The PDK used here is IHP SG13G2 with a modified .lib file: the timing, capacitance and power values were changed, while the .lef, .gds and wire RC files are unchanged. All results below are for the modified .lib, and differ from what the original PDK gives.

### config.mk
export PLATFORM = ihp-sg13g2
export DESIGN_NAME = fifo_wr_arbiter
export DESIGN_NICKNAME = d
export VERILOG_FILES = /design/src/rtl/fifo_wr_arbiter.sv
export SDC_FILE = /design/constraint.sdc
export NUM_CORES = 1
export LEC_CHECK = 0
export ABC_CLOCK_PERIOD_IN_PS = 4490
export BUFFER_PORTS_ARGS = -buffer_cell sg13g2_buf_1
export CAP_MARGIN = 30
export CORE_MARGIN = 35
export CORE_UTILIZATION = 52
export DETAILED_ROUTE_END_ITERATION = 12
export GPL_ROUTABILITY_DRIVEN = 0
export LIB_FILES = /design/modified/sg13g2_stdcell_typ_1p20V_25C.lib
export PLACE_DENSITY = 0.88
export SKIP_LAST_GASP = 1
export SYNTH_ARGS = -nofsm -noshare
export SYNTH_HDL_FRONTEND = slang
export SYNTH_SLANG_ARGS = --single-unit
### constraint.sdc
create_clock -name clk -period 4.49 [get_ports clk]
set_clock_uncertainty 0.1 [all_clocks]
set_input_delay 0.2245 -clock clk [delete_from_list [all_inputs] [get_ports clk]]
set_output_delay 0.2245 -clock clk [all_outputs]
set_load 0.005 [all_outputs]
### src/rtl/fifo_wr_arbiter.sv
// fifo_wr_arbiter: write-side arbiter and space scheduler for the byte FIFO.
// Requester A (control words) and requester B (literal/copy items) share the
// FIFO's single multi-byte write port. The grant alternates round-robin and is
// locked for multi-beat packets. A beat is accepted only when it fits in the
// free space, and the FIFO write is issued one cycle after acceptance.
// Optional build macro FIFO_WR_ARB_STATS_EN adds stall/grant counters.
//
// Handshake: a beat transfers on a rising edge when valid & ready are both
// high. Requesters hold valid, data, num_bytes and last stable until that
// edge. Ready never depends combinationally on data.
module fifo_wr_arbiter #(
   parameter int FIFO_SIZE    = 128,
   parameter int MAX_BYTES_IN = 16,
   parameter int CNT_W        = $clog2(MAX_BYTES_IN + 1)
) (
   input  logic             clk,
   input  logic             reset,
   input  logic             a_valid,
   input  logic [CNT_W-1:0] a_num_bytes,
   input  logic [7:0]       a_data [MAX_BYTES_IN],
   input  logic             a_last,
   output logic             a_ready,
   input  logic             b_valid,
   input  logic [CNT_W-1:0] b_num_bytes,
   input  logic [7:0]       b_data [MAX_BYTES_IN],
   input  logic             b_last,
   output logic             b_ready,
   input  logic [31:0]      fifo_occupancy,
   output logic             fifo_wr_en,
   output logic [CNT_W-1:0] fifo_num_bytes,
   output logic [7:0]       fifo_data [MAX_BYTES_IN],
   output logic             err_out,
`ifdef FIFO_WR_ARB_STATS_EN
   output logic [15:0]      stall_cnt,
   output logic [15:0]      grant_cnt_a,
   output logic [15:0]      grant_cnt_b,
`endif
   output logic [1:0]       state_dbg
);

   typedef enum logic [1:0] {
      IDLE  = 2'd0,
      OWN_A = 2'd1,
      OWN_B = 2'd2
   } state_t;

   state_t state;
   logic   rr_last_b;   // 1: B was the last owner, so A wins the next tie

   logic             sel_b;
   logic             sel_valid;
   logic [CNT_W-1:0] sel_num;
   logic             sel_last;
   logic [CNT_W-1:0] inflight;
   logic [34:0]      free_u;
   logic signed [34:0] free_s;
   logic             fits;
   logic             illegal;
   logic             accept;

   assign state_dbg = state;

   // Pick the grantee: held owner when locked, otherwise round-robin among valids
   always_comb begin
      sel_b     = 1'b0;
      sel_valid = 1'b0;
      case (state)
         IDLE: begin
            if (a_valid && (!b_valid || rr_last_b)) begin
               sel_b     = 1'b0;
               sel_valid = 1'b1;
            end else if (b_valid) begin
               sel_b     = 1'b1;
               sel_valid = 1'b1;
            end
         end
         OWN_A: begin
            sel_b     = 1'b0;
            sel_valid = a_valid;
         end
         OWN_B: begin
            sel_b     = 1'b1;
            sel_valid = b_valid;
         end
         default: begin
            sel_b     = 1'b0;
            sel_valid = 1'b0;
         end
      endcase
   end

   assign sel_num  = sel_b ? b_num_bytes : a_num_bytes;
   assign sel_last = sel_b ? b_last : a_last;

   // The write issued last cycle has not reached fifo_occupancy yet, so it is
   // charged against free space here. Signed so an overfull FIFO blocks all.
   assign inflight = fifo_wr_en ? fifo_num_bytes : '0;
   assign free_u   = 35'(FIFO_SIZE) - {3'b000, fifo_occupancy} - 35'(inflight);
   assign free_s   = $signed(free_u);
   assign fits     = $signed(35'(sel_num)) <= free_s;
   assign illegal  = (sel_num == '0) || (sel_num > CNT_W'(MAX_BYTES_IN));

   // Illegal beats are always taken so a bad requester cannot wedge the port
   assign accept  = reset && sel_valid && (illegal || fits);
   assign a_ready = accept && !sel_b;
   assign b_ready = accept && sel_b;

   // Ownership, round-robin memory and the registered FIFO write
   always_ff @(posedge clk or negedge reset) begin
      if (!reset) begin
         state          <= IDLE;
         rr_last_b      <= 1'b1;
         fifo_wr_en     <= 1'b0;
         fifo_num_bytes <= '0;
         fifo_data      <= '{default: 8'h00};
         err_out        <= 1'b0;
      end else begin
         if (accept) begin
            if (illegal) begin
               fifo_wr_en <= 1'b0;
               err_out    <= 1'b1;
            end else begin
               fifo_wr_en     <= 1'b1;
               fifo_num_bytes <= sel_num;
               if (sel_b) fifo_data <= b_data;
               else       fifo_data <= a_data;
            end
            if (sel_last) begin
               state     <= IDLE;
               rr_last_b <= sel_b;
            end else begin
               state <= sel_b ? OWN_B : OWN_A;
            end
         end else begin
            fifo_wr_en <= 1'b0;
            // A blocked winner keeps the grant so large beats cannot starve
            if (state == IDLE && sel_valid) state <= sel_b ? OWN_B : OWN_A;
         end
      end
   end

`ifdef FIFO_WR_ARB_STATS_EN
   // Saturating activity counters for performance monitoring
   always_ff @(posedge clk or negedge reset) begin
      if (!reset) begin
         stall_cnt   <= '0;
         grant_cnt_a <= '0;
         grant_cnt_b <= '0;
      end else begin
         if (sel_valid && !illegal && !fits && stall_cnt != 16'hFFFF)
            stall_cnt <= stall_cnt + 16'd1;
         if (a_ready && grant_cnt_a != 16'hFFFF)
            grant_cnt_a <= grant_cnt_a + 16'd1;
         if (b_ready && grant_cnt_b != 16'hFFFF)
            grant_cnt_b <= grant_cnt_b + 16'd1;
      end
   end
`endif

endmodule

### ihp-sg13g2_excerpts/config.mk
# Some lines of ihp-sg13g2/config.mk
# The design's config.mk overrides what is set with ?=.
export DONT_USE_CELLS += \
sg13g2_lgcp_1 \
sg13g2_sighold \
sg13g2_slgcp_1 \
sg13g2_dfrbp_2
export CORE_MARGIN ?= 17.5
export PLACE_DENSITY ?= 0.65
export MIN_ROUTING_LAYER    ?= Metal2
export MAX_ROUTING_LAYER    ?= Metal5
### ihp-sg13g2_excerpts/tech.lef
# Some lines of ihp-sg13g2/lef/sg13g2_tech.lef
LAYER Metal1
  TYPE ROUTING ;
  DIRECTION HORIZONTAL ;
  PITCH 0.42 ;
  WIDTH 0.16 ;
END Metal1
LAYER Metal2
  TYPE ROUTING ;
  DIRECTION VERTICAL ;
  PITCH 0.48 ;
  WIDTH 0.20 ;
END Metal2
LAYER Metal3
  TYPE ROUTING ;
  DIRECTION HORIZONTAL ;
  PITCH 0.42 ;
  WIDTH 0.20 ;
END Metal3
LAYER Metal4
  TYPE ROUTING ;
  DIRECTION VERTICAL ;
  PITCH 0.48 ;
  WIDTH 0.20 ;
END Metal4
LAYER Metal5
  TYPE ROUTING ;
  DIRECTION HORIZONTAL ;
  PITCH 0.42 ;
  WIDTH 0.20 ;
END Metal5
# Some lines of ihp-sg13g2/lef/sg13g2_stdcell.lef
SITE CoreSite
  CLASS CORE ;
  SIZE 0.48 BY 3.78 ;
END CoreSite
### ihp-sg13g2_excerpts/setRC.tcl
# Some lines of ihp-sg13g2/setRC.tcl
# kohm/um and pF/um, for estimates until the routed wires are extracted.
set_layer_rc -layer Metal2 -resistance 2.53519E-03 -capacitance 1.69121E-04
set_layer_rc -layer Metal3 -resistance 1.54329E-03 -capacitance 1.82832E-04
set_layer_rc -layer Metal4 -resistance 6.31424E-04 -capacitance 1.66454E-04
set_layer_rc -layer Metal5 -resistance 6.84051E-04 -capacitance 8.57431E-05
set_wire_rc -signal -resistance 2.07259E-03 -capacitance 1.73072E-04
set_wire_rc -clock -resistance 2.48603E-03 -capacitance 1.44812E-04
### ihp-sg13g2_excerpts/modified/cells.lib
/* Modified .lib (not the original IHP SG13G2 values) */
/* An excerpt, not the whole library; the values are the modified ones that the flow read. Cells:
   for some kinds of gate, the type with the most total area after synthesis of run 1. It also
   covers part of the worst setup path after layout of run 1. Delay tables are given for some arcs
   of that path, cut to the rows and columns near its slews and loads. Of an arc's conditions, only
   those that set its delay on the path are kept. Further tables are examples, with their first few
   index points only. Everything else is left out. */
/* /design/modified/sg13g2_stdcell_typ_1p20V_25C.lib (modified) */
library (sg13g2_stdcell_typ_1p20V_25C) {
  delay_model : table_lookup;
  capacitive_load_unit (1,pf);
  leakage_power_unit : "1pW";
  time_unit : "1ns";
  voltage_unit : "1V";
  input_threshold_pct_fall : 50;
  input_threshold_pct_rise : 50;
  nom_voltage : 1.2;
  output_threshold_pct_fall : 50;
  output_threshold_pct_rise : 50;
  slew_lower_threshold_pct_fall : 20;
  slew_lower_threshold_pct_rise : 20;
  slew_upper_threshold_pct_fall : 80;
  slew_upper_threshold_pct_rise : 80;
  power_lut_template (POWER_7x7ds1) {
    variable_1 : input_transition_time;
    variable_2 : total_output_net_capacitance;
  }
  lu_table_template (TIMING_DELAY_7x7ds1) {
    variable_1 : input_net_transition;
    variable_2 : total_output_net_capacitance;
  }
  power_lut_template (passive_POWER_7x1ds1) {
    variable_1 : input_transition_time;
  }
  cell (sg13g2_a21oi_1) {
    area : 9.072;
    cell_leakage_power : 56.0937;
    pin (Y) {
      direction : "output";
      function : "!((A1*A2)+B1)";
    }
    pin (A1) {
      direction : "input";
      capacitance : 0.00274267;
    }
    pin (A2) {
      direction : "input";
      capacitance : 0.00277504;
    }
    pin (B1) {
      direction : "input";
      capacitance : 0.00261924;
    }
  }
  cell (sg13g2_a22oi_1) {
    area : 10.8486;
    pin (Y) {
      direction : "output";
      function : "!((A1*A2)+(B1*B2))";
      timing () {
        related_pin : "A2";
        timing_sense : negative_unate;
        timing_type : combinational;
        when : "(A1 * B1)";
        cell_fall (TIMING_DELAY_7x7ds1) {
          index_1 ("0.0186, 0.0966");
          index_2 ("0.001, 0.0234");
          values ( \
            "0.0261264, 0.0774101", \
            "0.0424284, 0.0975694" \
          );
        }
      }
    }
    pin (A1) {
      direction : "input";
      capacitance : 0.00282429;
    }
    pin (A2) {
      direction : "input";
      capacitance : 0.00281708;
    }
    pin (B1) {
      direction : "input";
      capacitance : 0.00276446;
    }
    pin (B2) {
      direction : "input";
      capacitance : 0.002744;
    }
  }
  cell (sg13g2_and3_1) {
    area : 12.7008;
    cell_leakage_power : 92.3971;
    pin (X) {
      direction : "output";
      function : "(A*B*C)";
    }
    pin (A) {
      direction : "input";
      capacitance : 0.00309358;
    }
    pin (B) {
      direction : "input";
      capacitance : 0.00306758;
    }
    pin (C) {
      direction : "input";
      capacitance : 0.00307743;
    }
  }
  cell (sg13g2_and4_1) {
    area : 14.5152;
    pin (X) {
      direction : "output";
      function : "(A*B*C*D)";
      timing () {
        related_pin : "B";
        timing_sense : positive_unate;
        timing_type : combinational;
        cell_rise (TIMING_DELAY_7x7ds1) {
          index_1 ("0.0186, 0.0966, 0.174");
          index_2 ("0.001, 0.0234, 0.039");
          values ( \
            "0.0739981, 0.122262, 0.148343", \
            "0.0910867, 0.139516, 0.16587", \
            "0.104725, 0.154002, 0.180463" \
          );
        }
      }
    }
    pin (A) {
      direction : "input";
      capacitance : 0.00289112;
    }
    pin (B) {
      direction : "input";
      capacitance : 0.00304486;
    }
    pin (C) {
      direction : "input";
      capacitance : 0.00303925;
    }
    pin (D) {
      direction : "input";
      capacitance : 0.00304896;
    }
  }
  cell (sg13g2_buf_1) {
    area : 7.2576;
    pin (X) {
      direction : "output";
      function : "A";
      timing () {
        related_pin : "A";
        timing_sense : positive_unate;
        timing_type : combinational;
        cell_rise (TIMING_DELAY_7x7ds1) {
          index_1 ("0.0186, 0.0966, 0.174");
          index_2 ("0.0234, 0.039, 0.0648, 0.108");
          values ( \
            "0.104937, 0.144591, 0.210045, 0.319382", \
            "0.135797, 0.175516, 0.240868, 0.350372", \
            "0.155409, 0.195052, 0.260514, 0.369871" \
          );
        }
      }
    }
    pin (A) {
      direction : "input";
      capacitance : 0.00210495;
    }
  }
  cell (sg13g2_buf_16) {
    area : 45.36;
    cell_leakage_power : 955.919;
    pin (X) {
      direction : "output";
      function : "A";
      internal_power () {
        related_pin : "A";
        rise_power (POWER_7x7ds1) {
          index_1 ("0.0186, 0.0966, 0.174");
          index_2 ("0.001, 0.3744");
          values ( \
            "0.0476109, 0.052983", \
            "0.0468622, 0.0505909", \
            "0.0476249, 0.0497738" \
          );
        }
      }
    }
    pin (A) {
      direction : "input";
      capacitance : 0.0158564;
    }
  }
  cell (sg13g2_dfrbpq_1) {
    area : 48.9888;
    cell_leakage_power : 270.573;
    pin (Q) {
      direction : "output";
      function : "IQ";
      timing () {
        related_pin : "CLK";
        timing_sense : non_unate;
        timing_type : rising_edge;
        cell_rise (TIMING_DELAY_7x7ds1) {
          index_1 ("0.0186, 0.0966");
          index_2 ("0.001, 0.0234");
          values ( \
            "0.10004, 0.141796", \
            "0.124085, 0.166209" \
          );
        }
      }
    }
    pin (CLK) {
      direction : "input";
      capacitance : 0.00249271;
      internal_power () {
        rise_power (passive_POWER_7x1ds1) {
          index_1 ("0.0186, 0.0966");
          values ( \
            "0.00894791, 0.00863501" \
          );
        }
      }
    }
    pin (D) {
      direction : "input";
      capacitance : 0.00127766;
    }
    pin (RESET_B) {
      direction : "input";
      capacitance : 0.00457799;
    }
    ff (IQ,IQN) {
      clear : "RESET_B'";
      clocked_on : "CLK";
      next_state : "D";
    }
  }
  cell (sg13g2_inv_1) {
    area : 5.4432;
    cell_leakage_power : 24.5712;
    pin (Y) {
      direction : "output";
      function : "!(A)";
      timing () {
        related_pin : "A";
        timing_sense : negative_unate;
        timing_type : combinational;
        cell_rise (TIMING_DELAY_7x7ds1) {
          index_1 ("0.0186, 0.0966");
          index_2 ("0.001, 0.0234, 0.039");
          values ( \
            "0.0191252, 0.0789541, 0.119167", \
            "0.0370451, 0.118462, 0.160278" \
          );
        }
      }
    }
    pin (A) {
      direction : "input";
      capacitance : 0.00295347;
    }
  }
  cell (sg13g2_mux2_1) {
    area : 18.144;
    cell_leakage_power : 172.437;
    pin (X) {
      direction : "output";
      function : "(!S*A0)+(S*A1)";
      timing () {
        related_pin : "S";
        timing_sense : negative_unate;
        timing_type : combinational;
        when : "(A0 * !A1)";
        cell_fall (TIMING_DELAY_7x7ds1) {
          index_1 ("0.0966, 0.174, 0.3294");
          index_2 ("0.001, 0.0234");
          values ( \
            "0.106635, 0.147558", \
            "0.119825, 0.160675", \
            "0.138745, 0.179653" \
          );
        }
      }
      internal_power () {
        related_pin : "S";
        rise_power (POWER_7x7ds1) {
          index_1 ("0.0186, 0.0966");
          index_2 ("0.001, 0.0234");
          values ( \
            "0.00499222, 0.00520155", \
            "0.00494199, 0.0051407" \
          );
        }
      }
    }
    pin (A0) {
      direction : "input";
      capacitance : 0.00297519;
    }
    pin (A1) {
      direction : "input";
      capacitance : 0.00308653;
    }
    pin (S) {
      direction : "input";
      capacitance : 0.00540383;
    }
  }
  cell (sg13g2_nand2_1) {
    area : 7.2576;
    cell_leakage_power : 43.8726;
    pin (Y) {
      direction : "output";
      function : "!(A*B)";
      timing () {
        related_pin : "A";
        timing_sense : negative_unate;
        timing_type : combinational;
        cell_rise (TIMING_DELAY_7x7ds1) {
          index_1 ("0.0186, 0.0966");
          index_2 ("0.001, 0.0234, 0.039");
          values ( \
            "0.0168113, 0.0642766, 0.096271", \
            "0.0323421, 0.0958396, 0.128975" \
          );
        }
      }
    }
    pin (A) {
      direction : "input";
      capacitance : 0.00256848;
    }
    pin (B) {
      direction : "input";
      capacitance : 0.00265053;
    }
  }
  cell (sg13g2_nor2_1) {
    area : 7.2576;
    cell_leakage_power : 61.3634;
    pin (Y) {
      direction : "output";
      function : "!(A+B)";
      timing () {
        related_pin : "B";
        timing_sense : negative_unate;
        timing_type : combinational;
        cell_rise (TIMING_DELAY_7x7ds1) {
          index_1 ("0.0186, 0.0966");
          index_2 ("0.0234, 0.039");
          values ( \
            "0.0923362, 0.141887", \
            "0.111753, 0.16136" \
          );
        }
      }
    }
    pin (A) {
      direction : "input";
      capacitance : 0.00249336;
    }
    pin (B) {
      direction : "input";
      capacitance : 0.00239363;
    }
  }
  cell (sg13g2_o21ai_1) {
    area : 9.072;
    cell_leakage_power : 55.7216;
    pin (Y) {
      direction : "output";
      function : "!((A1+A2)*B1)";
      timing () {
        related_pin : "A1";
        timing_sense : negative_unate;
        timing_type : combinational;
        cell_rise (TIMING_DELAY_7x7ds1) {
          index_1 ("0.0186, 0.0966");
          index_2 ("0.001, 0.0234");
          values ( \
            "0.0661731, 0.221391", \
            "0.0943948, 0.253472" \
          );
        }
      }
    }
    pin (A1) {
      direction : "input";
      capacitance : 0.0030344;
    }
    pin (A2) {
      direction : "input";
      capacitance : 0.00300654;
    }
    pin (B1) {
      direction : "input";
      capacitance : 0.00288867;
    }
  }
  cell (sg13g2_or2_1) {
    area : 9.072;
    pin (X) {
      direction : "output";
      function : "(A+B)";
      timing () {
        related_pin : "B";
        timing_sense : positive_unate;
        timing_type : combinational;
        cell_rise (TIMING_DELAY_7x7ds1) {
          index_1 ("0.174, 0.3294");
          index_2 ("0.001, 0.0234");
          values ( \
            "0.104559, 0.169709", \
            "0.133299, 0.201815" \
          );
        }
      }
    }
    pin (A) {
      direction : "input";
      capacitance : 0.00293781;
    }
    pin (B) {
      direction : "input";
      capacitance : 0.00273357;
    }
  }
  cell (sg13g2_or3_1) {
    area : 12.7008;
    cell_leakage_power : 52.4269;
    pin (X) {
      direction : "output";
      function : "(A+B+C)";
    }
    pin (A) {
      direction : "input";
      capacitance : 0.00308713;
    }
    pin (B) {
      direction : "input";
      capacitance : 0.00300788;
    }
    pin (C) {
      direction : "input";
      capacitance : 0.00285967;
    }
  }
  cell (sg13g2_xnor2_1) {
    area : 14.5152;
    cell_leakage_power : 148.023;
    pin (Y) {
      direction : "output";
      function : "!(A^B)";
      timing () {
        related_pin : "B";
        timing_sense : positive_unate;
        timing_type : combinational;
        when : "A";
        cell_fall (TIMING_DELAY_7x7ds1) {
          index_1 ("0.0186, 0.0966, 0.174");
          index_2 ("0.001, 0.0234");
          values ( \
            "0.0510773, 0.115865", \
            "0.0738102, 0.140311", \
            "0.0885711, 0.155893" \
          );
        }
      }
    }
    pin (A) {
      direction : "input";
      capacitance : 0.00500339;
    }
    pin (B) {
      direction : "input";
      capacitance : 0.0045286;
    }
  }
}
The following results are with the modified .lib, not the original.
* Use of the excerpt's cells after synthesis of run 1
** Instances and area
- dfrbpq_1 :: number 138, total area 6760.5 um^2
- mux2_1 :: number 265, total area 4808.2 um^2
- buf_16 :: number 8, total area 362.9 um^2
- o21ai_1 :: number 23, total area 208.7 um^2
- nand2_1 :: number 28, total area 203.2 um^2
- buf_1 :: number 26, total area 188.7 um^2
- xnor2_1 :: number 11, total area 159.7 um^2
- a21oi_1 :: number 17, total area 154.2 um^2
- nor2_1 :: number 21, total area 152.4 um^2
- and3_1 :: number 7, total area 88.9 um^2
- and4_1 :: number 6, total area 87.1 um^2
- inv_1 :: number 15, total area 81.6 um^2
- a22oi_1 :: number 7, total area 75.9 um^2
- or3_1 :: number 4, total area 50.8 um^2
- or2_1 :: number 4, total area 36.3 um^2
- types not in the excerpt (16) :: number 84, total area 987.0 um^2
- all cells :: number 664, total area 14406.1 um^2

* Cell delays on the worst setup path of the routed design of run 1
Extracted parasitics: loads include the wires, and delays are computed at the effective capacitance, not at the whole load.
** Start of the path
- Kind :: input to register
- Input arrival :: 0.2245 ns
** Arcs
- buf_1 :: pins A->X, transitions fall->fall, input wire delay 0.0002 ns, slew at the input 0.0004 ns, load capacitance 0.0293 pF, arc delay 0.1028 ns, output arrival 0.3275 ns
- or3_1 :: pins B->X, transitions fall->fall, input wire delay 0.0004 ns, slew at the input 0.0877 ns, load capacitance 0.0116 pF, arc delay 0.1828 ns, output arrival 0.5107 ns
- xnor2_1 :: pins B->Y, transitions fall->fall, input wire delay 0.0001 ns, slew at the input 0.0571 ns, load capacitance 0.0212 pF, arc delay 0.1215 ns, output arrival 0.6322 ns
- o21ai_1 :: pins A2->Y, transitions fall->rise, input wire delay 0.0002 ns, slew at the input 0.1004 ns, load capacitance 0.0294 pF, arc delay 0.2919 ns, output arrival 0.9244 ns
- nor4_2 :: pins B->Y, transitions rise->fall, input wire delay 0.0002 ns, slew at the input 0.3099 ns, load capacitance 0.0083 pF, arc delay 0.0661 ns, output arrival 0.9907 ns
- o21ai_1 :: pins A1->Y, transitions fall->rise, input wire delay 0.0001 ns, slew at the input 0.0445 ns, load capacitance 0.0167 pF, arc delay 0.1850 ns, output arrival 1.1758 ns
- or2_1 :: pins B->X, transitions rise->rise, input wire delay 0.0002 ns, slew at the input 0.1909 ns, load capacitance 0.0082 pF, arc delay 0.1288 ns, output arrival 1.3048 ns
- and4_1 :: pins B->X, transitions rise->rise, input wire delay 0.0001 ns, slew at the input 0.0456 ns, load capacitance 0.0064 pF, arc delay 0.0915 ns, output arrival 1.3964 ns
- nor2b_1 :: pins B_N->Y, transitions rise->rise, input wire delay 0.0000 ns, slew at the input 0.0291 ns, load capacitance 0.0081 pF, arc delay 0.0648 ns, output arrival 1.4612 ns
- a22oi_1 :: pins A2->Y, transitions rise->fall, input wire delay 0.0001 ns, slew at the input 0.0506 ns, load capacitance 0.0147 pF, arc delay 0.0651 ns, output arrival 1.5264 ns
- nor2_1 :: pins B->Y, transitions fall->rise, input wire delay 0.0002 ns, slew at the input 0.0608 ns, load capacitance 0.0295 pF, arc delay 0.1220 ns, output arrival 1.6486 ns
- buf_1 :: pins A->X, transitions rise->rise, input wire delay 0.0007 ns, slew at the input 0.1398 ns, load capacitance 0.0418 pF, arc delay 0.1933 ns, output arrival 1.8426 ns
- buf_1 :: pins A->X, transitions rise->rise, input wire delay 0.0002 ns, slew at the input 0.1595 ns, load capacitance 0.0398 pF, arc delay 0.1929 ns, output arrival 2.0356 ns
- buf_1 :: pins A->X, transitions rise->rise, input wire delay 0.0009 ns, slew at the input 0.1526 ns, load capacitance 0.0325 pF, arc delay 0.1730 ns, output arrival 2.2095 ns
- buf_1 :: pins A->X, transitions rise->rise, input wire delay 0.0002 ns, slew at the input 0.1260 ns, load capacitance 0.0343 pF, arc delay 0.1708 ns, output arrival 2.3806 ns
- buf_1 :: pins A->X, transitions rise->rise, input wire delay 0.0003 ns, slew at the input 0.1325 ns, load capacitance 0.0483 pF, arc delay 0.2078 ns, output arrival 2.5887 ns
- mux2_1 :: pins S->X, transitions rise->fall, input wire delay 0.0006 ns, slew at the input 0.1834 ns, load capacitance 0.0068 pF, arc delay 0.1314 ns, output arrival 2.7208 ns
** End of the path
- Arrival time :: 2.7208 ns
- Required time :: 4.6270 ns
- Setup slack :: 1.9061 ns

The following results are with the modified .lib, not the original.
==> flow_results.org, run 1 <==
** Status
- The flow ran to the end, but the final reports show violations.
- Failing checks :: max-fanout violations

** Clock network
- After clock tree synthesis, the clock-pin slew on the worst setup and hold paths is 0.02 ns.
- In this run, CTS created clock tree buffers numbering 49.
- H-Tree Level Count :: 5
- The tree is rooted in a sg13g2_buf_8.
- In this run the post-CTS setup repair buffer count came out at 0.
- Later-pin clock latency in the skew report :: 0.31 ns
- For this design, the sink count on the clock tree is 138.
- TritonCTS built the clock tree.
- Number of buffers on the longest clock path :: 3

** Place
- The HPWL after detailed placement is 39600 um.
- In this run the tool buffered the top-level ports with 442 buffer cells.
- Placed instance area :: 17400 um^2

** Logic synthesis
- Post-synth cell types :: 31
- After synthesis the cells add up to 14400 um^2.
- After synthesis, flip-flops and latches occupy 46.9% of the total area.
- Synthesis produced 664 cells.
- Synthesized flop and latch total :: 138
- Area share of the largest cell type after synthesis :: 46.9%
- Mean area per synthesized cell :: 21.7 um^2
- By area the synthesized netlist is led by sg13g2_dfrbpq_1 (47%), sg13g2_mux2_1 (33%), sg13g2_buf_16 (2.5%).
- Counting every net in the synthesized netlist gives 968.
- The largest total area in the synthesized netlist belongs to sg13g2_dfrbpq_1.
- For this run, the number of Yosys warnings is 1.

** Die
- Floorplan die width :: 236 um
- The die is 236 um tall.
- I/O pin count :: 443
- The die covers 55900 um^2.
- Placement row count :: 43
- The total area inside the core boundary comes to 27000 um^2.
- Effective utilization at floorplan :: 53.4%
- Num tapcells :: 0

** Setup path
- Along the worst path, the maximum fanout reaches 7.
- Dominant delay contributor by cell family on the critical path :: buffers and inverters
- The largest individual stage delay along the critical path comes from the cell sg13g2_o21ai_1.
- Measured in cells, the most critical reg-to-reg path has a length of 17.
- For this run, the slowest stage of the critical path takes 0.29 ns.
- FF-to-FF setup slack :: 1.93 ns
- STA puts the critical path data required time at 4.63 ns.
- Critical path buffers and inverters :: 6
- Crit start category :: input pin
- Data arrival time at the worst-slack endpoint :: 2.72 ns
- Among the stages of the critical path, the cell type that occurs most often is sg13g2_buf_1.
- The startpoint identified for the worst register-to-register timing path is fifo_wr_en.
- Sort of element at the end of the critical path :: register
- Series of cell instances along the critical path :: buf_1, or3_1, xnor2_1, o21ai_1, nor4_2, o21ai_1, or2_1, and4_1, nor2b_1, a22oi_1, nor2_1, buf_1, buf_1, buf_1, buf_1, buf_1, mux2_1
- By startpoint and endpoint, the worst setup path is classified as in -> reg.
- In this run the critical register-to-register path is captured at fifo_data[92].

** Layout
- Ant. Diodes :: 0
- NumNets Final :: 1669
- Post-layout instance area :: 21900 um^2
- From synthesis to final layout, the design area changed by 52.3%.
- Ratio of cells with drive above 1 in the final layout :: 4.44%

** STA
- Max Freq :: 387 MHz
- The number of max-fanout violations in the final report is 1.
- Post-route setup TNS :: 0 ns
- Setup repair after global routing missed its margin :: no
- After layout, the minimum clock period comes to 2.58 ns.
- Number of failing setup endpoints in the final timing report :: 0
- The final critical path takes up 57.5% of the cycle.
- Rel. slew slack :: 87.6%
- Worst Max-Slew Pin Slew :: 0.310 ns
- The max-slew violation count was 0.
- Hold Violations, Final :: 0

** Global route
- The number of global-route vias before repair was 8846.
- The initial antenna violation count came to 0.
- Overall fraction of global-route tracks in use :: 13.8%
- Entering global routing, the biggest net connects 17 pins.
- Total gr overflow :: 0
- The first global-routing pass estimated 82400 um of wire.

** Detailed routing
- The routed design has 63100 um of wire.
- Once detail routing completed, the nets flagged for antenna violations numbered 0.
- Vias :: 8982
- Dividing the detail-routed wire length by the instance count gives 46.0 um.
- Dividing the detail-routed via count by the number of cells gives 6.54.
- DR pass1 iterations :: 7
- After the first detailed-routing iteration, the DRC count stood at 818.
- Number of remaining DRC errors :: 0

** Hold path
- The tightest min-delay check is of the in -> reg type.
- Hold path startpoint :: b_data[48]
- Number of cells on the worst hold path :: 3
- The worst hold path terminates at fifo_data[48].

** Power and ir drop
- VDD IR max :: 1.84 mV
- The analysis attributes to cell leakage a power of 298 nW.
- Dividing total power by cell area gives a power density of 192 nW/um^2.

** Run
- Maxcap violations :: 0
==> cells in the mapped netlist, drive strengths merged <==
library cell and n:
nor2b 9, dfrbpq 138, nand3 10, nand2 28, xor2 3, buf 45, nand2b 8, a21o 6
or3 4, mux2 265, nor4 8, a221oi 7, nand3b 4, inv 15, a22oi 7, nor3 8
or4 1, and3 7, and4 6, a21oi 17, o21ai 23, or2 4, nand4 6, xnor2 11
nor2 21, and2 3
==> layout by cell type (no fill, tap or decap), types with 2 or more instances in the layout <==
master / n
sg13g2_mux2_1: 265
sg13g2_dlygate4sd3_1: 180
sg13g2_nand3b_1: 4
sg13g2_nand3_1: 10
sg13g2_buf_2: 10
sg13g2_a221oi_1: 7
sg13g2_xor2_1: 3
sg13g2_nor2_1: 21
sg13g2_nor4_1: 6
sg13g2_buf_1: 515
sg13g2_buf_8: 33
sg13g2_or2_1: 4
sg13g2_a21o_1: 6
sg13g2_nand2b_1: 8
sg13g2_nor2b_1: 9
sg13g2_dfrbpq_1: 138
sg13g2_xnor2_1: 11
sg13g2_buf_16: 16
sg13g2_and2_1: 3
sg13g2_and3_1: 7
sg13g2_nor4_2: 2
sg13g2_a22oi_1: 7
sg13g2_nor3_1: 8
sg13g2_and4_1: 6
sg13g2_or3_1: 4
sg13g2_nand2_1: 28
sg13g2_o21ai_1: 23
sg13g2_inv_1: 15
sg13g2_a21oi_1: 17
sg13g2_nand4_1: 6
==> where the power goes <==
group          internal, mW  switching [mW]
Clock                 0.712           0.489
Sequential             1.70           0.154
Combinational         0.514           0.652
==> how the worst max path moves through the flow <==
stage / slack [ns] / cells past startpoint / endpoint / startpoint
after floorplan: 2.75 / 16 / fifo_num_bytes[3] / fifo_occupancy[1]
after global placement: 1.79 / 17 / fifo_data[123] / fifo_occupancy[0]
after detailed placement: 1.72 / 17 / fifo_data[88] / fifo_occupancy[0]
after CTS: 2.03 / 17 / fifo_data[84] / fifo_occupancy[0]
after global routing: 1.71 / 17 / fifo_data[92] / fifo_wr_en
final: 1.91 / 17 / fifo_data[92] / fifo_occupancy[0]
==> what timing repair did <==
item                                   4_1_cts  5_1_grt
endpoints found under the hold margin       97        6
hold buffers                               172        8
resized for setup                            0        0
==> logic make-up (layout without fill, tap and decap cells) <==
| kind of cell | count (synthesis) | in the layout | share of synthesized area [%] |
|---|---|---|---|
| flops | 138 | 138 | 46.9 |
| xor+xnor | 14 | 14 | 1.41 |
| simple gates | 127 | 127 | 8.35 |
| compound gates | 60 | 60 | 4.28 |
| buf+inv | 60 | 769 | 5.66 |
| mux | 265 | 265 | 33.4 |
==> layer usage <==
layer | part of all wire (%) | GRT usage (%) | wire length (um) | up-vias
Metal1 | - | - | - | 3932
Metal3 | 42 | 20.6 | 26500 | 626
Metal2 | 49 | 34.5 | 30800 | 4406
Metal4 | 9.1 | 1.78 | 5730 | 18
Metal5 | 0.11 | 0 | 70 | -
==> state kept, by name, summed over array words and instances (netlist names) <==
name            cells
fifo_wr_en          1
fifo_data         128
err_out             1
rr_last_b           1
fifo_num_bytes      5
state_dbg           2
==> area by class of cell <==
type,count,area [um^2]
Clock buffer,59,1590
Inverter,15,81.6
Multi-Input combinational cell,466,6830
Fill cell,855,5050
Sequential cell,138,6760
Timing Repair Buffer,695,6680
==> through the flow <==
| step | hold slack (ns) | setup WS [ns] | cells | utilization [%] | total power [mW] |
|---|---|---|---|---|---|
| CTS | 0.0000138 | 2.03 | 1365 | 80.8 | 4.02 |
| global placement | 0.0749 | 1.79 | 1134 | 64.5 | 2.67 |
| global route | 0.000744 | 1.71 | 1373 | 81.3 | 4.37 |
| detailed placement | 0.0815 | 1.72 | 1134 | 64.5 | 2.71 |
| finish | 0.0101 | 1.91 | 1373 | 81.3 | 4.22 |
| floorplan | 0.0744 | 2.75 | 664 | - | 2.28 |
==> worst reg2reg max path: stages (launching register included) <==
cell and delay (ns):
sg13g2_dfrbpq_1 0.12, sg13g2_buf_1 0.16, sg13g2_o21ai_1 0.16, sg13g2_nor2b_1 0.14
sg13g2_a221oi_1 0.06, sg13g2_nor4_1 0.12, sg13g2_xnor2_1 0.13, sg13g2_xnor2_1 0.08
sg13g2_nand4_1 0.10, sg13g2_nor2b_1 0.06, sg13g2_a22oi_1 0.07, sg13g2_nor2_1 0.12
sg13g2_buf_1 0.19, sg13g2_buf_1 0.19, sg13g2_buf_1 0.17, sg13g2_buf_1 0.17
sg13g2_buf_1 0.21, sg13g2_mux2_1 0.13
(Power assumes the default switching activity.)
==> run 2: changes to the inputs <==
--- a/config.mk
+++ b/config.mk
@@ -5,15 +5,15 @@
 export SDC_FILE = /design/constraint.sdc
 export NUM_CORES = 1
 export LEC_CHECK = 0
-export ABC_CLOCK_PERIOD_IN_PS = 4490
+export ABC_CLOCK_PERIOD_IN_PS = 2300
 export BUFFER_PORTS_ARGS = -buffer_cell sg13g2_buf_1
 export CAP_MARGIN = 30
 export CORE_MARGIN = 35
-export CORE_UTILIZATION = 52
+export CORE_UTILIZATION = 44
 export DETAILED_ROUTE_END_ITERATION = 12
 export GPL_ROUTABILITY_DRIVEN = 0
 export LIB_FILES = /design/modified/sg13g2_stdcell_typ_1p20V_25C.lib
-export PLACE_DENSITY = 0.88
+export PLACE_DENSITY = 0.79
 export SKIP_LAST_GASP = 1
 export SYNTH_ARGS = -nofsm -noshare
 export SYNTH_HDL_FRONTEND = slang
==> constraint.sdc (replaced) <==
create_clock -name clk -period 2.3 [get_ports clk]
set_clock_uncertainty 0.1 [all_clocks]
set_input_delay 0.115 -clock clk [delete_from_list [all_inputs] [get_ports clk]]
set_output_delay 0.115 -clock clk [all_outputs]
set_load 0.005 [all_outputs]
The following results are with the modified .lib, not the original.
==> run 2 against run 1 <==
  * The run still ends with max-fanout violations unresolved
  * Sequential power grew 94%
  * Utilization shrank 7.8 points
  * Register-to-register slack lost 1.8 ns
  * Critical path depth shrank 5
  * Sequential cell count is the same
  * Via count grew 1.2%
  * Largest power group unchanged
==> flow_results.org, run 2 (synthesis results as in run 1) <==
** Setup path
- The worst setup path is launched from an input pin.
- Required @ worst endpoint :: 2.44 ns
- Sort of element at the end of the critical path :: register
- Start of the worst register-to-register path :: rr_last_b
- Type of the worst setup path :: in -> reg
- Data arrival time at the worst-slack endpoint :: 2.31 ns
- Counting cells, the worst reg-to-reg path comes to 11.
- In this run the worst path has a maximum fanout of 8.
- The critical path starts at b_valid.

** Clock network
- The longest clock path from root to sink contains 3 buffers.
- Total clock sinks :: 138
- Number of buffers inserted during clock tree synthesis :: 49
- H-Tree Level Count :: 5
- TritonCTS built the clock tree.
- Post-CTS timing repair inserted 0 buffers for setup.
- The tree is rooted in a sg13g2_buf_8.
- Clock latency on the worst-skew pair, taken at its later pin, is 0.32 ns.
- Clk slew on worst S/H paths :: 0.02 ns

** Detailed routing
- Wire length on Metal3 :: 26600 um
- Summing over every cut layer, the via total after detailed routing is 9088.
- Using the TritonRoute via totals, the vias-per-cell ratio works out to 6.19.
- After detailed routing, the average wire length per cell comes to 42.6 um.
- The count of nets left with antenna violations once routing finished came out at 0.
- Metal2 wire length :: 31300 um
- The first routing iteration left 816 violations.
- The first TritonRoute pass finished after 5 iterations.
- Overall routed net length :: 62600 um
- Number of remaining DRC errors :: 0
- After detailed routing, the Metal4 layer carries 4630 um of wire.

** Die
- Measured along the y axis, the die boundary spans 251 um.
- Effective utilization at floorplan :: 44.9%
- The floorplan has 47 rows.
- Floorplan die width :: 251 um
- Die Outline Area :: 63000 um^2
- I/O pin count :: 443
- The design received a total of 0 well taps at floorplan.
- Total core area :: 32100 um^2

** STA
- Measured against its own limit, the worst slew margin works out to 89.9%.
- In the finished design, the share of the clock period the worst path needs comes to 94.3%.
- Hold Violations, Final :: 0
- Based on the critical path, the design can be clocked at up to 461 MHz.
- Setup violations remaining at the end of the flow were counted as 0.
- The routed design could run at a clock period as short as 2.17 ns.
- Pins Over Slew Limit :: 0
- Setup total negative slack on the finished layout was measured at 0 ns.
- At the pin with the least slew margin, the transition time is 0.253 ns.
- Final hold analysis gives a worst-case slack of 0.00965 ns.
- Setup repair after global routing left no endpoint under its margin.
- Pins over their fanout limit :: 1

** Layout
- After the last flow step, the layout net total stands at 1764.
- Max reg flops :: 128
- The multi-input combinational cells in the finished layout cover a total of 6830 um^2.
- Most frequent standard cell in the layout excluding fill and tap cells :: sg13g2_buf_1
- Area grow syn2layout :: 63.6%
- Of the cells placed in the final design, the portion with a size suffix greater than 1 is 5.04%.
- Highest-count cells in the layout ignoring fill and taps :: sg13g2_buf_1 (503), sg13g2_dlygate4sd3_1 (274), sg13g2_mux2_1 (265)
- Ant. Diodes :: 0
- The register with the most flip-flops in the final layout is fifo_data.
- Fill cells :: 1181
- Seq. cell area :: 6760 um^2

** Run
- Maxcap violations :: 0

** Status
- Failing checks :: max-fanout violations
- The run finished, with violations left.

** Global route
- Overall fraction of global-route tracks in use :: 12.1%
- Wire length of the first global-routing pass :: 81600 um
- Total gr overflow :: 0
- The initial antenna violation count came to 0.
- Via count of the first global-routing pass :: 8870
- Entering global routing, the biggest net connects 17 pins.

** Power and ir drop
- IR analysis of the VDD net gives a maximum drop of 5.53 mV.
- PD cells :: 357 nW/um^2
- For this design the static power due to leakage is 403 nW.

** Place
- Estimated wirelength of the detail-placed design :: 40200 um
- Port-buffer cells :: 442

** Hold path
- The min-delay analysis places its worst path in the category in -> async.
==> run 2: changes by cell type in the layout (fill, tap and decap cells not counted) <==
cell,previous run,this run
sg13g2_dlygate4sd3_1,180,274
sg13g2_buf_2,10,18
sg13g2_buf_4,0,2
sg13g2_buf_1,515,503
sg13g2_buf_8,33,36
==> run 2: cell type report <==
type                    instances  share of cell area (%)
repair buffers                790                    35.2
multi-input cells             466                    29.0
inverters                      15                   0.346
flip-flops and latches        138                    28.7
clock buffers                  59                    6.77
==> run 2: worst paths after layout <==
kind	slack, ns	endpoint
setup reg to reg	0.16	fifo_data[121]
max in group asynchronous	1.22	fifo_data[8]
min in group clk	0.01	fifo_num_bytes[4]
hold / removal	0.01	fifo_data[88]
setup / recovery	0.13	fifo_data[121]
hold reg to reg	0.08	err_out
==> run 2: worst max-delay path, stage by stage <==
cell,delay (ns)
sg13g2_dlygate4sd3_1,0.31
sg13g2_buf_1,0.09
sg13g2_a21oi_1,0.07
sg13g2_nor2_1,0.13
sg13g2_buf_1,0.22
sg13g2_buf_2,0.19
sg13g2_buf_1,0.21
sg13g2_buf_2,0.18
sg13g2_buf_1,0.21
sg13g2_mux2_1,0.13
sg13g2_dlygate4sd3_1,0.36
sg13g2_mux2_1,0.08
==> run 2: power by group <==
group,internal [mW],switching (mW)
Clock,1.39,0.910
Combinational,1.21,1.30
Sequential,3.32,0.279
==> run 2: per-layer routing <==
metal | part of all wire (%) | up-vias | GRT usage, %
Metal1 | - | 4123 | -
Metal2 | 50 | 4420 | 29.9
Metal3 | 43 | 532 | 18.5
Metal4 | 7.4 | 13 | 1.27
Metal5 | 0.081 | - | 0
==> run 2: timing repair <==
item | CTS | global route
gates resized for setup | 0 | 2
hold buffers | 241 | 33
setup endpoints to repair | 0 | 5
endpoints found under the hold margin | 138 | 17
==> run 2: per-stage QoR <==
| step | cell area, um^2 | cells | total power, mW | utilization (%) | worst slack [ns] |
|---|---|---|---|---|---|
| after floorplan | 14400 | 664 | 4.46 | - | 0.666 |
| after global placement | 17500 | 1135 | 5.25 | 54.6 | 0.312 |
| after detailed placement | 17500 | 1135 | 5.29 | 54.6 | 0.241 |
| after CTS | 23000 | 1435 | 8.04 | 71.8 | 0.156 |
| after global routing | 23600 | 1468 | 8.75 | 73.5 | 0.0674 |
| final | 23600 | 1468 | 8.41 | 73.5 | 0.132 |
==> run 3: changes to the inputs <==
--- a/config.mk
+++ b/config.mk
@@ -12,6 +12,7 @@
 export CORE_UTILIZATION = 44
 export DETAILED_ROUTE_END_ITERATION = 12
 export GPL_ROUTABILITY_DRIVEN = 0
+export HOLD_SLACK_MARGIN = 0.1
 export LIB_FILES = /design/modified/sg13g2_stdcell_typ_1p20V_25C.lib
 export PLACE_DENSITY = 0.79
 export SKIP_LAST_GASP = 1
The following results are with the modified .lib, not the original.
==> run 3 against run 2 <==
  * The flow still finishes with violations (max-fanout violations)
  * Utilization increased by 3.2 points
  * Total power increased by 4.0%
  * Register-to-register slack got worse by 0.13 ns
  * Highest routed layer unchanged
==> flow_results.org, run 3 (synthesis results as in run 1) <==
** Detailed routing
- Number of nets still failing antenna checks after routing :: 0
- DR pass1 iterations :: 4
- Number of remaining DRC errors :: 0
- Average vias per placed instance :: 6.43
- Routed WL per cell :: 44.9 um
- For this block, the via count after detailed routing is 9845.
- Wires add up to 68800 um.
- Number of violations reported at the end of detailed-routing iteration 0 :: 1155

** Die
- From left edge to right edge, the die measures 251 um.
- Total core area :: 32100 um^2
- I/O pin count :: 443
- Placement row count :: 47
- Num tapcells :: 0
- Chip height :: 251 um
- For this configuration, the core starts out at a cell density of 44.9%.
- The floorplan step defined a die boundary enclosing 63000 um^2.

** STA
- The final critical path takes up 99.6% of the cycle.
- Pins over their fanout limit :: 1
- Worst Max-Slew Pin Slew :: 0.259 ns
- Timing would allow up to 437 MHz.
- Hold Violations, Final :: 0
- Headroom to the max-slew limit came out at 89.7%.
- Number of failing setup endpoints in the final timing report :: 0
- Setup total negative slack on the finished layout was measured at 0 ns.
- Across all hold checks on the routed design, the worst slack comes to 0.0959 ns.
- Pins Over Slew Limit :: 0
- Fin crit period :: 2.29 ns

** Hold path
- Capture endpoint of the worst hold path :: fifo_data[123]
- The startpoint identified for the worst hold timing path is fifo_data[123].
- Number of cells on the worst hold path :: 1
- HP Class :: reg -> reg

** Clock network
- Clk slew on worst S/H paths :: 0.02 ns
- H-Tree Level Count :: 5
- Clock tree synthesis found a total of 138 sinks.
- The root buffer cell chosen for the clock tree is sg13g2_buf_8.
- Later-pin clock latency in the skew report :: 0.32 ns
- TritonCTS clock tree :: done
- Clock tree synthesis inserted a total of 49 buffers.
- Counting along the longest clock path gives a buffer depth of 3.

** Power and ir drop
- Net switching is 30.3% of the power.
- Cell internal power was estimated by the tool at 6.09 mW.
- Sequential cells burn 41.5% of the power.
- VDD IR max :: 12.3 mV
- Tot Pwr :: 8.75 mW
- Part of the total power dissipated in combinational logic :: 31.9%
- Net switching power :: 2.65 mW
- For this design the static power due to leakage is 394 nW.
- In this run, the clock network consumes 26.6% of the power.
- For this design the ratio of total power to cell area is 356 nW/um^2.

** Setup path
- In this run the critical register-to-register path is launched from rr_last_b.
- The worst register-to-register path ends at fifo_data[85].
- Required @ worst endpoint :: 2.44 ns
- STA classifies the critical path endpoint as a register.
- Number of cells traversed by the worst register-to-register path :: 11
- STA classifies the critical path startpoint as an input pin.
- Data arrival time at the worst-slack endpoint :: 2.43 ns
- By startpoint and endpoint, the worst setup path is classified as in -> reg.
- Critical-path maximum fanout :: 8
- For flop-to-flop paths, the worst setup slack is 0.03 ns.

** Run
- Across the run, the number of max-cap violations was 0.

** Global route
- Metal2 Use GR :: 31.1%
- GRT busiest layer :: Metal2
- Overall fraction of global-route tracks in use :: 12.2%
- The initial antenna violation count was 0.
- Via count of the first global-routing pass :: 8790
- Maximum number of pins on one net before global-route repair :: 17
- Total gr overflow :: 0
- Wire length of the first global-routing pass :: 81900 um
- For this run, global-route usage on Metal3 was measured as 18.2%.
- For this run, global-route usage on Metal4 was measured as 1.06%.

** Place
- Port-buffer cells :: 442
- Detailed placement ended at an HPWL of 40200 um.

** Status
- Failing checks :: max-fanout violations
- Outcome :: finished with violations

** Layout
- From synthesis to final layout, the design area changed by 70.7%.
- Ratio of cells with drive above 1 in the final layout :: 5.29%
- Max reg flops :: 128
- Leaving out fill and tap cells, the most frequent cell in the layout is sg13g2_buf_1.
- Counting the fill cells in the layout gives 1129.
- Largest reg by FF count :: fifo_data
- Seq. cell area :: 6760 um^2
- NumNets Final :: 1828
- Final design utilization :: 76.7%
- Highest-count cells in the layout ignoring fill and taps :: sg13g2_buf_1 (500), sg13g2_dlygate4sd3_1 (334), sg13g2_mux2_1 (265)
- In the final layout, the multi-input gates occupy 6830 um^2.
- Ant. Diodes :: 0
==> run 3: cell types whose count changed in the layout (fill, tap and decap cells not counted) <==
cell	delta
sg13g2_buf_2	+7
sg13g2_dlygate4sd3_1	+60
sg13g2_buf_1	-3
==> run 3: power by group through the flow <==
stage,Sequential (mW),Clock [mW],Combinational [mW]
floorplan,3.52,0,0.945
global placement,3.54,0,1.71
detailed placement,3.55,0,1.74
CTS,3.55,2.25,2.31
global route,3.66,2.45,2.96
finish,3.63,2.33,2.79
==> run 3: area by class of cell <==
| class | count | area share (%) |
|---|---|---|
| Sequential cell | 138 | 27.5 |
| Clock buffer | 59 | 6.49 |
| Multi-Input combinational cell | 466 | 27.8 |
| Timing Repair Buffer | 854 | 37.9 |
| Inverter | 15 | 0.332 |
==> run 3: metal layers <==
layer   routed length (um)  share of wire (%)
Metal3               27500                 40
Metal5                  97               0.14
Metal2               34300                 50
Metal4                6940                 10
==> run 3: how the worst max path moves through the flow <==
stage | from | end | slack, ns
after floorplan | fifo_occupancy[1] | fifo_num_bytes[3] | 0.67
after CTS | b_valid | fifo_data[64] | 0.02
after detailed placement | fifo_occupancy[0] | fifo_data[74] | 0.24
after global routing | rr_last_b | fifo_data[85] | -0.08
final | b_valid | fifo_data[85] | 0.009
after global placement | fifo_occupancy[0] | fifo_data[123] | 0.31
==> run 3: timing repair <==
action,4_1_cts,5_1_grt
endpoints found under the setup margin,0,28
resized for setup,0,9
setup buffers,0,4
endpoints found under the hold margin,141,46
hold buffers,242,92
==> run 3: worst max-delay path: stages <==
cell                  delay [ns]
sg13g2_dlygate4sd3_1        0.32
sg13g2_buf_1                0.09
sg13g2_a21oi_1              0.07
sg13g2_nor2_1               0.14
sg13g2_buf_2                0.18
sg13g2_buf_2                0.17
sg13g2_buf_1                0.23
sg13g2_buf_2                0.19
sg13g2_mux2_1               0.12
sg13g2_dlygate4sd3_1        0.37
sg13g2_mux2_1               0.08
sg13g2_dlygate4sd3_1        0.34
==> run 3: stage by stage <==
| stage | instances | instance area (um^2) | setup slack [ns] |
|---|---|---|---|
| floorplan | 664 | 14400 | 0.666 |
| global placement | 1135 | 17500 | 0.312 |
| detailed placement | 1135 | 17500 | 0.241 |
| CTS | 1436 | 23000 | 0.0236 |
| global route | 1532 | 24600 | -0.0826 |
| finish | 1532 | 24600 | 0.00925 |
